[config.mk]
export PLATFORM = ihp-sg13g2
export DESIGN_NAME = alu4_ref
export DESIGN_NICKNAME = d
export VERILOG_FILES = /design/src/rtl/alu4_pkg.sv /design/src/rtl/alu4_ref.sv
export SDC_FILE = /design/constraint.sdc
export NUM_CORES = 1
export LEC_CHECK = 0
export BUFFER_PORTS_ARGS = -buffer_cell sg13g2_buf_2
export CAP_MARGIN = 20
export CORE_AREA = 18 18 81 84
export DETAILED_ROUTE_END_ITERATION = 10
export DIE_AREA = 0 0 99 102
export GPL_TIMING_DRIVEN = 0
export PLACE_DENSITY = 0.58
export SLEW_MARGIN = 10
export SYNTH_ARGS = -nofsm -noshare
export SYNTH_HDL_FRONTEND = slang
export SYNTH_SLANG_ARGS = --single-unit
[constraint.sdc]
create_clock -name vclk -period 2
set_input_delay 0.4 -clock vclk [all_inputs]
set_output_delay 0.4 -clock vclk [all_outputs]
set_load 0.01 [all_outputs]
[src/rtl/alu4_pkg.sv]
// Shared definitions for the 4-bit ALU response checker: opcodes, flag-vector
// layout and the default counter width.
package alu4_pkg;

  typedef enum logic [2:0] {
    OpAdd = 3'b000,
    OpSub = 3'b001,
    OpAnd = 3'b010,
    OpOr  = 3'b011,
    OpXor = 3'b100,
    OpNot = 3'b101,
    OpShl = 3'b110,
    OpShr = 3'b111
  } alu_op_e;

  // Bit positions inside the packed flag vector {nf, zf, cf, ovf, Cout}.
  localparam int unsigned FlagNf   = 4;
  localparam int unsigned FlagZf   = 3;
  localparam int unsigned FlagCf   = 2;
  localparam int unsigned FlagOvf  = 1;
  localparam int unsigned FlagCout = 0;
  localparam int unsigned FlagW    = 5;

  localparam int unsigned CntWDefault = 16;

endpackage

[src/rtl/alu4_ref.sv]
// Combinational golden model of the 4-bit ALU: expected result and flags for a
// given opcode and operand pair.
module alu4_ref
  import alu4_pkg::*;
(
  input  logic [2:0] alusel,
  input  logic [3:0] a,
  input  logic [3:0] b,
  output logic [3:0] y_exp,
  output logic       nf_exp,
  output logic       zf_exp,
  output logic       cf_exp,
  output logic       ovf_exp,
  output logic       cout_exp
);

  logic [4:0] add_sum;
  logic [4:0] sub_sum;

  // SUB is a + ~b + 1, so its carry out is 1 when no borrow occurred.
  assign add_sum = {1'b0, a} + {1'b0, b};
  assign sub_sum = {1'b0, a} + {1'b0, ~b} + 5'd1;

  always_comb begin
    y_exp   = 4'h0;
    cf_exp  = 1'b0;
    ovf_exp = 1'b0;
    unique case (alu_op_e'(alusel))
      OpAdd: begin
        y_exp   = add_sum[3:0];
        cf_exp  = add_sum[4];
        ovf_exp = (a[3] == b[3]) && (add_sum[3] != a[3]);
      end
      OpSub: begin
        y_exp   = sub_sum[3:0];
        cf_exp  = sub_sum[4];
        ovf_exp = (a[3] != b[3]) && (sub_sum[3] != a[3]);
      end
      OpAnd: y_exp = a & b;
      OpOr:  y_exp = a | b;
      OpXor: y_exp = a ^ b;
      OpNot: y_exp = ~a;
      OpShl: begin
        y_exp  = {a[2:0], 1'b0};
        cf_exp = a[3];
      end
      OpShr: begin
        y_exp  = {1'b0, a[3:1]};
        cf_exp = a[0];
      end
      default: y_exp = 4'h0;
    endcase
  end

  assign nf_exp   = y_exp[3];
  assign zf_exp   = (y_exp == 4'h0);
  assign cout_exp = cf_exp;

endmodule

[ihp-sg13g2_excerpts/config.mk]
# Some lines of ihp-sg13g2/config.mk
# A value set with ?= is a default, which the design's own settings replace.
export DONT_USE_CELLS += \
sg13g2_lgcp_1 \
sg13g2_sighold \
sg13g2_slgcp_1 \
sg13g2_dfrbp_2
export CORE_MARGIN ?= 17.5
export PLACE_DENSITY ?= 0.65
export MIN_ROUTING_LAYER    ?= Metal2
export MAX_ROUTING_LAYER    ?= Metal5
[ihp-sg13g2_excerpts/tech.lef]
# Some lines of ihp-sg13g2/lef/sg13g2_tech.lef
LAYER Metal2
  TYPE ROUTING ;
  DIRECTION VERTICAL ;
  PITCH 0.48 ;
  WIDTH 0.20 ;
END Metal2
LAYER Metal3
  TYPE ROUTING ;
  DIRECTION HORIZONTAL ;
  PITCH 0.42 ;
  WIDTH 0.20 ;
END Metal3
LAYER Metal4
  TYPE ROUTING ;
  DIRECTION VERTICAL ;
  PITCH 0.48 ;
  WIDTH 0.20 ;
END Metal4
LAYER Metal5
  TYPE ROUTING ;
  DIRECTION HORIZONTAL ;
  PITCH 0.42 ;
  WIDTH 0.20 ;
END Metal5
# Some lines of ihp-sg13g2/lef/sg13g2_stdcell.lef
SITE CoreSite
  CLASS CORE ;
  SIZE 0.48 BY 3.78 ;
END CoreSite
[ihp-sg13g2_excerpts/setRC.tcl]
# Some lines of ihp-sg13g2/setRC.tcl
# kohm/um and pF/um, for estimates until the routed wires are extracted.
set_layer_rc -layer Metal2 -resistance 2.53519E-03 -capacitance 1.69121E-04
set_layer_rc -layer Metal3 -resistance 1.54329E-03 -capacitance 1.82832E-04
set_layer_rc -layer Metal4 -resistance 6.31424E-04 -capacitance 1.66454E-04
set_layer_rc -layer Metal5 -resistance 6.84051E-04 -capacitance 8.57431E-05
set_wire_rc -signal -resistance 2.07259E-03 -capacitance 1.73072E-04
set_wire_rc -clock -resistance 2.48603E-03 -capacitance 1.44812E-04
[ihp-sg13g2_excerpts/cells.lib]
/* An excerpt, not the whole library; the values are those that the flow read. It holds, for a
   selection of cell families, the type with the most instances after synthesis (run 1). Some cells
   of the worst setup path after synthesis (run 1) are included. Some of that path's arcs have their
   delay table, with only the index points near the path's slews and loads. Of an arc's conditions,
   only those that set its delay on the path are kept. Everything else is left out. */
/* ihp-sg13g2/lib/sg13g2_stdcell_typ_1p20V_25C.lib */
library (sg13g2_stdcell_typ_1p20V_25C) {
  delay_model : table_lookup;
  capacitive_load_unit (1,pf);
  leakage_power_unit : "1pW";
  time_unit : "1ns";
  voltage_unit : "1V";
  nom_temperature : 25;
  nom_voltage : 1.2;
  operating_conditions (sg13g2_stdcell_typ_1p20V_25C) {
    process : 1;
    temperature : 25;
    voltage : 1.2;
  }
  lu_table_template (TIMING_DELAY_7x7ds1) {
    variable_1 : input_net_transition;
    variable_2 : total_output_net_capacitance;
  }
  cell (sg13g2_a21oi_1) {
    area : 9.072;
    cell_leakage_power : 114.477;
    pin (Y) {
      direction : "output";
      function : "!((A1*A2)+B1)";
      max_capacitance : 0.3;
    }
    pin (A1) {
      direction : "input";
      capacitance : 0.00301392;
      rise_capacitance : 0.00298592;
      fall_capacitance : 0.00304192;
    }
    pin (A2) {
      direction : "input";
      capacitance : 0.00304949;
      rise_capacitance : 0.00309582;
      fall_capacitance : 0.00300316;
    }
    pin (B1) {
      direction : "input";
      capacitance : 0.00287829;
      rise_capacitance : 0.0029488;
      fall_capacitance : 0.00280779;
    }
  }
  cell (sg13g2_a221oi_1) {
    area : 14.5152;
    pin (Y) {
      direction : "output";
      function : "!((A1*A2)+(B1*B2)+C1)";
      max_capacitance : 0.3;
      timing () {
        related_pin : "B2";
        timing_sense : negative_unate;
        timing_type : combinational;
        when : "(A1 * !A2 * B1 * !C1)";
        cell_rise (TIMING_DELAY_7x7ds1) {
          index_1 ("0.0186, 0.0966");
          index_2 ("0.001, 0.0234");
          values ( \
            "0.107336, 0.3069", \
            "0.136267, 0.33759" \
          );
        }
      }
    }
    pin (A1) {
      direction : "input";
      capacitance : 0.00296655;
      rise_capacitance : 0.00294125;
      fall_capacitance : 0.00299185;
    }
    pin (A2) {
      direction : "input";
      capacitance : 0.00300247;
      rise_capacitance : 0.00305076;
      fall_capacitance : 0.00295419;
    }
    pin (B1) {
      direction : "input";
      capacitance : 0.00292453;
      rise_capacitance : 0.00291621;
      fall_capacitance : 0.00293285;
    }
    pin (B2) {
      direction : "input";
      capacitance : 0.00302059;
      rise_capacitance : 0.00308525;
      fall_capacitance : 0.00295594;
    }
    pin (C1) {
      direction : "input";
      capacitance : 0.0028559;
      rise_capacitance : 0.00293337;
      fall_capacitance : 0.00277843;
    }
  }
  cell (sg13g2_buf_1) {
    area : 7.2576;
    pin (X) {
      direction : "output";
      function : "A";
      max_capacitance : 0.3;
      timing () {
        related_pin : "A";
        timing_sense : positive_unate;
        timing_type : combinational;
        cell_fall (TIMING_DELAY_7x7ds1) {
          index_1 ("0.0186, 0.0966, 0.174");
          index_2 ("0.001, 0.0234, 0.039");
          values ( \
            "0.0526983, 0.107891, 0.142774", \
            "0.0854813, 0.142136, 0.177085", \
            "0.105421, 0.163464, 0.198522" \
          );
        }
      }
    }
    pin (A) {
      direction : "input";
      capacitance : 0.00226339;
      rise_capacitance : 0.00229273;
      fall_capacitance : 0.00223405;
    }
  }
  cell (sg13g2_nand2_1) {
    area : 7.2576;
    cell_leakage_power : 81.2456;
    pin (Y) {
      direction : "output";
      function : "!(A*B)";
      max_capacitance : 0.3;
    }
    pin (A) {
      direction : "input";
      capacitance : 0.00288593;
      rise_capacitance : 0.00292764;
      fall_capacitance : 0.00284422;
    }
    pin (B) {
      direction : "input";
      capacitance : 0.00297812;
      rise_capacitance : 0.00309603;
      fall_capacitance : 0.0028602;
    }
  }
  cell (sg13g2_nand2b_2) {
    area : 14.5152;
    pin (Y) {
      direction : "output";
      function : "!(!A_N*B)";
      max_capacitance : 0.6;
      timing () {
        related_pin : "A_N";
        timing_sense : positive_unate;
        timing_type : combinational;
        cell_fall (TIMING_DELAY_7x7ds1) {
          index_1 ("0.0186, 0.0966");
          index_2 ("0.001, 0.0468, 0.078");
          values ( \
            "0.0842136, 0.188233, 0.254974", \
            "0.122387, 0.226631, 0.293458" \
          );
        }
      }
    }
    pin (A_N) {
      direction : "input";
      capacitance : 0.00219968;
      rise_capacitance : 0.00223209;
      fall_capacitance : 0.00216728;
    }
    pin (B) {
      direction : "input";
      capacitance : 0.00561566;
      rise_capacitance : 0.00570838;
      fall_capacitance : 0.00552294;
    }
  }
  cell (sg13g2_nor2_1) {
    area : 7.2576;
    cell_leakage_power : 82.9235;
    pin (Y) {
      direction : "output";
      function : "!(A+B)";
      max_capacitance : 0.3;
    }
    pin (A) {
      direction : "input";
      capacitance : 0.00304068;
      rise_capacitance : 0.00301218;
      fall_capacitance : 0.00306918;
    }
    pin (B) {
      direction : "input";
      capacitance : 0.00291906;
      rise_capacitance : 0.00299277;
      fall_capacitance : 0.00284534;
    }
  }
  cell (sg13g2_o21ai_1) {
    area : 9.072;
    cell_leakage_power : 126.64;
    pin (Y) {
      direction : "output";
      function : "!((A1+A2)*B1)";
      max_capacitance : 0.3;
      timing () {
        related_pin : "A1";
        timing_sense : negative_unate;
        timing_type : combinational;
        cell_rise (TIMING_DELAY_7x7ds1) {
          index_1 ("0.0186, 0.0966");
          index_2 ("0.001, 0.0234");
          values ( \
            "0.0668415, 0.223627", \
            "0.0953483, 0.256032" \
          );
        }
      }
    }
    pin (A1) {
      direction : "input";
      capacitance : 0.00337155;
      rise_capacitance : 0.00346418;
      fall_capacitance : 0.00327892;
    }
    pin (A2) {
      direction : "input";
      capacitance : 0.0033406;
      rise_capacitance : 0.00352754;
      fall_capacitance : 0.00315366;
    }
    pin (B1) {
      direction : "input";
      capacitance : 0.00320963;
      rise_capacitance : 0.00329962;
      fall_capacitance : 0.00311964;
    }
  }
}
Word level (Yosys, flattened, before mapping)
Index checks and enable logic that the tools add are counted.
- register bits: 0
- bits of input ports: 11
- output and inout bits: 9
- logic and storage cells: 26
- add/sub/neg operators: 3
- eq/ne operators: 11
- multiplexer cells: 3
- bitwise operators: 5
- reductions and logical operators: 4
- operator list (kind ; count):
    4-bit one-hot mux with 8 select lines ; 1
    3-bit == test, second input constant ; 4
    4-bit by 4-bit adder with 5-bit output ; 2
    4-bit NOT ; 2
    3-bit by 2-bit == test with 1-bit output, second input constant ; 2
    5-bit by 1-bit adder with 5-bit output, second input constant ; 1
    4-bit bitwise AND ; 1
    4-bit logical NOT ; 1
    4-bit bitwise OR ; 1
    1-bit one-hot mux with 4 select lines ; 1
    4-bit bitwise XOR ; 1
    3-bit by 1-bit == test with 1-bit output, second input constant ; 1
    3-bit logical NOT ; 1
    1-bit != test ; 3
    1-bit logical AND ; 2
    1-bit one-hot mux with 2 select lines ; 1
    1-bit == test ; 1

Depth between registers and ports, before layout
Gate-level depths: netlist (run 1).
- depth after elaboration: 6
- mapped depth: 8
- gate-level depth less buffers: 6

Least setup slack after synthesis (run 1)
Ideal clock, no wire load.
- path kind: input to output
- start point: input port a[0]
- end point: output port cout_exp
- arrival: 1.298 ns
- data required time: 1.600 ns
- slack: 0.302 ns
- stages: 8
- buffers on the path: 2
- path through: buf_8 > nand2b_2 > a221oi_1 > or3_1 > a21oi_1 > o21ai_1 > nand3_1 > buf_1
- longest elaborated chain between the ends: 3
- elaborated cells on any way between the ends: 4
- those cells by class: add/sub (3); mux (1)
- RTL lines (what ; line ; source):
    from (decl) ; alu4_ref.sv:7 ; input logic [3:0] a,
    4-bit by 4-bit adder with 5-bit output ; alu4_ref.sv:22 ; assign sub_sum = {1'b0, a} + {1'b0, ~b} + 5'd1;
    5-bit by 1-bit adder with 5-bit output ; alu4_ref.sv:22 ;
    1-bit one-hot mux with 4 select lines * ; alu4_ref.sv:28 ; unique case (alu_op_e'(alusel))
    to (decl) ; alu4_ref.sv:14 ; output logic cout_exp
Every way passes the cells marked *; elsewhere a longest branch is shown, timed or not.

Final worst setup path (run 1)
- start point: input port a[0]
- end point: output port zf_exp
- longest elaborated chain between the ends: 4
- elaborated cells on any way between the ends: 9
- those cells by class: add/sub (3); mux (1); bitwise (4); reduce/logical (1)
- RTL lines (what ; line ; source):
    4-bit by 4-bit adder with 5-bit output ; alu4_ref.sv:22 ;
    5-bit by 1-bit adder with 5-bit output ; alu4_ref.sv:22 ;
    4-bit one-hot mux with 8 select lines * ; alu4_ref.sv:28 ;
    4-bit logical NOT * ; alu4_ref.sv:56 ; assign zf_exp = (y_exp == 4'h0);
    to (decl) ; alu4_ref.sv:11 ; output logic zf_exp,
Marked as above.

Use of the excerpt's cells after synthesis (run 1)
- cells by type (library cell ; count ; total area (um2)):
    nor2_1 ; 13 ; 94.3
    o21ai_1 ; 12 ; 108.9
    nand2_1 ; 10 ; 72.6
    a21oi_1 ; 7 ; 63.5
    buf_1 ; 5 ; 36.3
    a221oi_1 ; 2 ; 29.0
    nand2b_2 ; 1 ; 14.5
    other types (22) ; 60 ; 700.2
    total ; 110 ; 1119.4

Slew, load and delay along the worst setup path after synthesis (run 1)
Ideal clock, no wire load.
- path kind: input to output
- arrival at the input port: 0.4000 ns
- arcs (library cell ; arc ; transitions ; input transition (ns) ; fanout ; output load (pF) ; cell delay (ns) ; output arrival (ns)):
    buf_8 ; A -> X ; fall -> fall ; 0.0000 ; 9 ; 0.0249 ; 0.0626 ; 0.4626
    nand2b_2 ; A_N -> Y ; fall -> fall ; 0.0243 ; 5 ; 0.0175 ; 0.1245 ; 0.5870
    a221oi_1 ; B2 -> Y ; fall -> rise ; 0.0663 ; 2 ; 0.0054 ; 0.1646 ; 0.7517
    or3_1 ; C -> X ; rise -> rise ; 0.1385 ; 4 ; 0.0112 ; 0.1360 ; 0.8877
    a21oi_1 ; A2 -> Y ; rise -> fall ; 0.0585 ; 1 ; 0.0033 ; 0.0685 ; 0.9562
    o21ai_1 ; A1 -> Y ; fall -> rise ; 0.0521 ; 1 ; 0.0029 ; 0.0926 ; 1.0488
    nand3_1 ; A -> Y ; rise -> fall ; 0.0682 ; 2 ; 0.0122 ; 0.1321 ; 1.1810
    buf_1 ; A -> X ; fall -> fall ; 0.1281 ; 1 ; 0.0100 ; 0.1166 ; 1.2976
- arrival: 1.2976 ns
- data required time: 1.6000 ns
- slack: 0.3024 ns

==> results.yml, run 1 <==
status:
  status: "finished, final reports clean"
setup_path:
  crit_path_max_fanout: 8
  crit_arrival_ns: 1.51
  cp-end-kind: "output port"
  critPathRequiredTime_ns: 1.60
  startpoint_type: "primary input"
  worstSetupPathType: "primary input to output port"
logic_synthesis:
  syn_area_per_cell_um2: 10.2
  syn_inst: 110
  ys_warn_count: 0
  ys_seq_area_share_pct: 0
  netlist.area_leader.share_pct: 9.73
  netlist_top_cells_area: "o21ai_1, nor2_1, nand2_1"
  ys_types: 29
  syn_area_mm2: 0.00112
  synth_nets: 121
  synth_largest_area_cell: "o21ai_1"
finish:
  mostFrequentLayoutCell: "buf_2"
  layout_common_cells: "buf_2, nor2_1, o21ai_1"
  stdcell_count: 133
  regArea_um2: 0
  nClkBuffers: 0
  area_growth_pct: 20.7
  antenna_cells: 0
  nFlopsAndLatches: 0
  utilization_pct: 33.7
  nets: 146
  drive_gt1_share_pct: 24.1
grt:
  antenna_found_initial: 0
  grt_pass1_wl_um: 4620
  track_usage_pct: 3.82
  grt_pass1_vias: 764
  grt_overflow: 0
  grt_max_degree: 9
placement:
  io_buffers: 15
  gp_congestion: 0.474
  post-place-ws_ns: -0.0221
  hpwl_um: 2370
  dp_cells: 133
die:
  initial_utilization_pct: 27.9
  die-area_mm2: 0.0101
  nWellTaps: 0
  fp.dieW_um: 99
  core_area_mm2: 0.00401
  fp-row-count: 17
  pin_count: 20
  die_height_um: 102
sta:
  finalCritPeriodShare_pct: 95.5
  slew_viol_final: 0
  max_freq_ghz: 0.524
  setup_slack_ns: 0.0909
  period_minus_slack_ns: 1.91
  maxSlewHeadroom_pct: 90.4
  finalSetupViolCount: 0
  fanout_violations: 0
  hold_viol_final: 0
  worst_pin_slew_ns: 0.241
flow_run:
  maxCapViolCount: 0
drt:
  avgRoutedWirePerCell_um: 20.9
  vias: 810
  via_per_inst: 6.09
  drtAntennaViolNets: 0
  wl_um: 2780
  drc: 0
  drt-initial-drc-count: 54
  drt_first_pass_iters: 4
power:
  p_leak_nw: 168
  p_seq_share_pct: 0
  p_int_mw: 0.0569
  comb-power_mw: 0.121
  maxPowerGroup: "combinational cells"
  p_sw_mw: 0.0642
  peakVddDrop_uv: 566
  switching_share_pct: 52.9
  pg_seq_mw: 0
  power_density_mw_per_mm2: 89.7
  power_frac_comb_pct: 99.9
clock_tree:
  holdBufCountCts: 0
hold_path:
  min-delay-start: "b[0]"
  hold_path.class: "primary input to output port"
  hold_end: "y_exp[0]"
  hold_path_depth: 4
[stage by stage]
step | area, um2 | total power, mW | hold WS [ns] | setup TNS, ns
6_report | 1350 | 0.121 | 1.12 | 0
4_1_cts | 1320 | 0.118 | 1.14 | 0
3_3_place_gp | 1260 | 0.112 | 1.07 | 0
2_1_floorplan | 1120 | 0.0785 | 0.917 | 0
3_5_place_dp | 1310 | 0.117 | 1.14 | -0.0221
5_1_grt | 1350 | 0.136 | 1.17 | -0.00378
[worst max path at each step]
stage                     from        to  slack [ns]
after floorplan           a[0]  cout_exp        0.30
after global placement    b[0]    zf_exp        0.16
after detailed placement  a[0]    zf_exp       -0.02
after CTS                 a[2]    zf_exp        0.01
after global routing      a[0]    zf_exp      -0.004
final                     a[0]    zf_exp        0.09
[final cells by class]
type	count	area, um2
Fill cell	298	2660
Inverter	7	38.1
Timing Repair Buffer	24	223
Multi-Input combinational cell	92	963
Buffer	10	127
[layer usage]
metal   part of all wire, %  GRT usage (%)  wire [um]  up-vias
Metal1                    -              -          -      429
Metal3                   41           5.31       1140       31
Metal5                    0              0          0        -
Metal4                  6.9              0        192        0
Metal2                   52           10.5       1440      350
[power groups by stage]
stage | clock, mW | sequential, mW | combinational, mW
after CTS | 0 | 0 | 0.118
after global placement | 0 | 0 | 0.112
after detailed placement | 0 | 0 | 0.117
after floorplan | 0 | 0 | 0.0785
after global routing | 0 | 0 | 0.136
[cell usage after synthesis]
cell       n
nor2_1    13
o21ai_1   12
nand2_1   10
a21oi_1    7
inv_1      7
and2_1     6
buf_1      5
nand3_1    5
nor3_1     5
a21o_1     4
a22oi_1    3
and3_1     3
buf_2      3
buf_8      3
nor2b_1    3
a21oi_2    2
a221oi_1   2
nand2b_1   2
nand3b_1   2
or3_1      2
xnor2_1    2
xor2_1     2
mux2_1     1
mux4_1     1
nand2b_2   1
nand4_1    1
nor4_1     1
nor4_2     1
or4_1      1
[worst max-delay path: stages]
cell and delay [ns]:
buf_8 0.06, buf_8 0.08, nand2b_2 0.14, a221oi_1 0.19, nor4_1 0.11, and2_1 0.10
or4_1 0.22, nor4_2 0.10, buf_2 0.11
[repair_timing]
action                                  4_1_cts  5_1_grt
pin swaps                                     0        5
endpoints found under the setup margin        1        6
setup buffers                                 0        1
gates resized for setup                       2        7
[cells by family after synthesis]
kind of cell,synth area share [%]
AND/OR/NAND/NOR,46.4
AO/OA/AOI/OAI,28.0
buffers and inverters,15.4
XOR/XNOR,5.19
multiplexers,5.02
Power figures use the tool's default switching activity.
==> run 2, diff against run 1 <==
--- a/config.mk
+++ b/config.mk
@@ -12,6 +12,7 @@
 export DIE_AREA = 0 0 99 102
 export GPL_TIMING_DRIVEN = 0
 export PLACE_DENSITY = 0.58
+export REMOVE_ABC_BUFFERS = 1
 export SLEW_MARGIN = 10
 export SYNTH_ARGS = -nofsm -noshare
 export SYNTH_HDL_FRONTEND = slang
==> results.yml, run 2 (synthesis results as in run 1) <==
status:
  status: "finished, final reports clean"
placement:
  gp_congestion: 0.464
  dpl_cell_area_mm2: 0.00125
  io_buffers: 20
  hpwl_um: 2360
setup_path:
  crit_end: "zf_exp"
  critPathRequiredTime_ns: 1.60
  startpoint_type: "primary input"
  crit_path_max_fanout: 5
  cp-startpoint: "a[0]"
  crit_arrival_ns: 1.56
  worstSetupPathType: "primary input to output port"
  cp-end-kind: "output port"
grt:
  grt_pass1_wl_um: 4530
  grt_pass1_vias: 778
  antenna_found_initial: 0
  track_usage_pct: 3.81
  grt_max_degree: 9
  grt_overflow: 0
finish:
  antenna_cells: 0
  nets: 152
  nFlopsAndLatches: 0
  fill_cells: 283
  final_area_mm2: 0.00141
  drive_gt1_share_pct: 20.1
  layout_common_cells: "buf_2, buf_1, nor2_1"
  mostFrequentLayoutCell: "buf_2"
  nClkBuffers: 0
  regArea_um2: 0
  area_growth_pct: 25.6
  multi_input_area_um2: 958
power:
  peakVddDrop_uv: 613
  power_density_mw_per_mm2: 88.8
  maxPowerGroup: "combinational cells"
  power_frac_comb_pct: 99.9
  p_leak_nw: 167
  p_int_mw: 0.0592
  pg_seq_mw: 0
  p_sw_mw: 0.0655
  switching_share_pct: 52.5
  comb-power_mw: 0.125
  p_seq_share_pct: 0
sta:
  period_minus_slack_ns: 1.96
  setup_tns_ns: 0
  slew_viol_final: 0
  worst_pin_slew_ns: 0.211
  maxSlewHeadroom_pct: 91.6
  fanout_violations: 0
  hold_viol_final: 0
  finalCritPeriodShare_pct: 98.2
  finalSetupViolCount: 0
  grt_setup_unrepaired: "yes"
  max_freq_ghz: 0.509
drt:
  drt-initial-drc-count: 60
  drt_first_pass_iters: 4
  drtAntennaViolNets: 0
  drc: 0
  via_per_inst: 5.94
  vias: 826
  wl_um: 2960
  avgRoutedWirePerCell_um: 21.3
die:
  die-area_mm2: 0.0101
  pin_count: 20
  die_height_um: 102
  core_area_mm2: 0.00401
  fp.dieW_um: 99
  fp-row-count: 17
  initial_utilization_pct: 27.9
  nWellTaps: 0
hold_path:
  hold_path.class: "primary input to output port"
flow_run:
  maxCapViolCount: 0
==> run 2: what timing repair did <==
action,CTS,global route
endpoints found under the hold margin,0,0
resized for setup,2,8
setup buffers,0,9
hold buffers,0,0
pin swaps,1,8
endpoints found under the setup margin,1,3
==> run 2: layout make-up <==
class / instances / share of cell area, %
Multi-Input combinational cell: 92 / 68.1
Timing Repair Buffer: 40 / 29.2
Inverter: 7 / 2.71
==> run 2: worst min-delay path by stage <==
stage	startpoint	to	slack, ns	cells after the start
global route	b[0]	y_exp[0]	1.18	4
floorplan	a[0]	y_exp[0]	0.90	1
finish	b[0]	y_exp[0]	1.11	4
detailed placement	b[0]	y_exp[0]	1.11	4
global placement	b[0]	y_exp[0]	1.11	4
CTS	b[0]	y_exp[0]	1.11	4
==> run 2: worst max-delay path, cell delays in order <==
cell	delay (ns)
buf_16	0.06
buf_16	0.07
nand2b_2	0.13
a221oi_1	0.23
nor4_2	0.11
and2_1	0.08
or4_1	0.22
nor4_2	0.15
buf_2	0.12
==> run 2: metal layers <==
layer   wire (um)  global-route usage, %  part of all wire [%]
Metal4         63                      0                   2.1
Metal5          0                      0                     0
Metal2       1770                   10.6                    60
Metal3       1130                   5.17                    38
==> run 2: power groups by stage <==
stage | logic (mW) | clock network [mW] | registers, mW
global route | 0.139 | 0 | 0
CTS | 0.112 | 0 | 0
detailed placement | 0.111 | 0 | 0
global placement | 0.103 | 0 | 0
floorplan | 0.0594 | 0 | 0
==> run 2: stage by stage <==
| stage | utilization [%] | hold slack [ns] | total power, mW | std cells | setup WS, ns |
|---|---|---|---|---|---|
| final | 35.1 | 1.11 | 0.125 | 139 | 0.0368 |
| after CTS | 31.2 | 1.11 | 0.112 | 130 | 0.0161 |
| after floorplan | - | 0.902 | 0.0594 | 99 | 0.356 |
| after detailed placement | 31.1 | 1.11 | 0.111 | 130 | -0.0336 |
| after global placement | 29.1 | 1.11 | 0.103 | 119 | 0.113 |
| after global routing | 35.1 | 1.18 | 0.139 | 139 | -0.0695 |
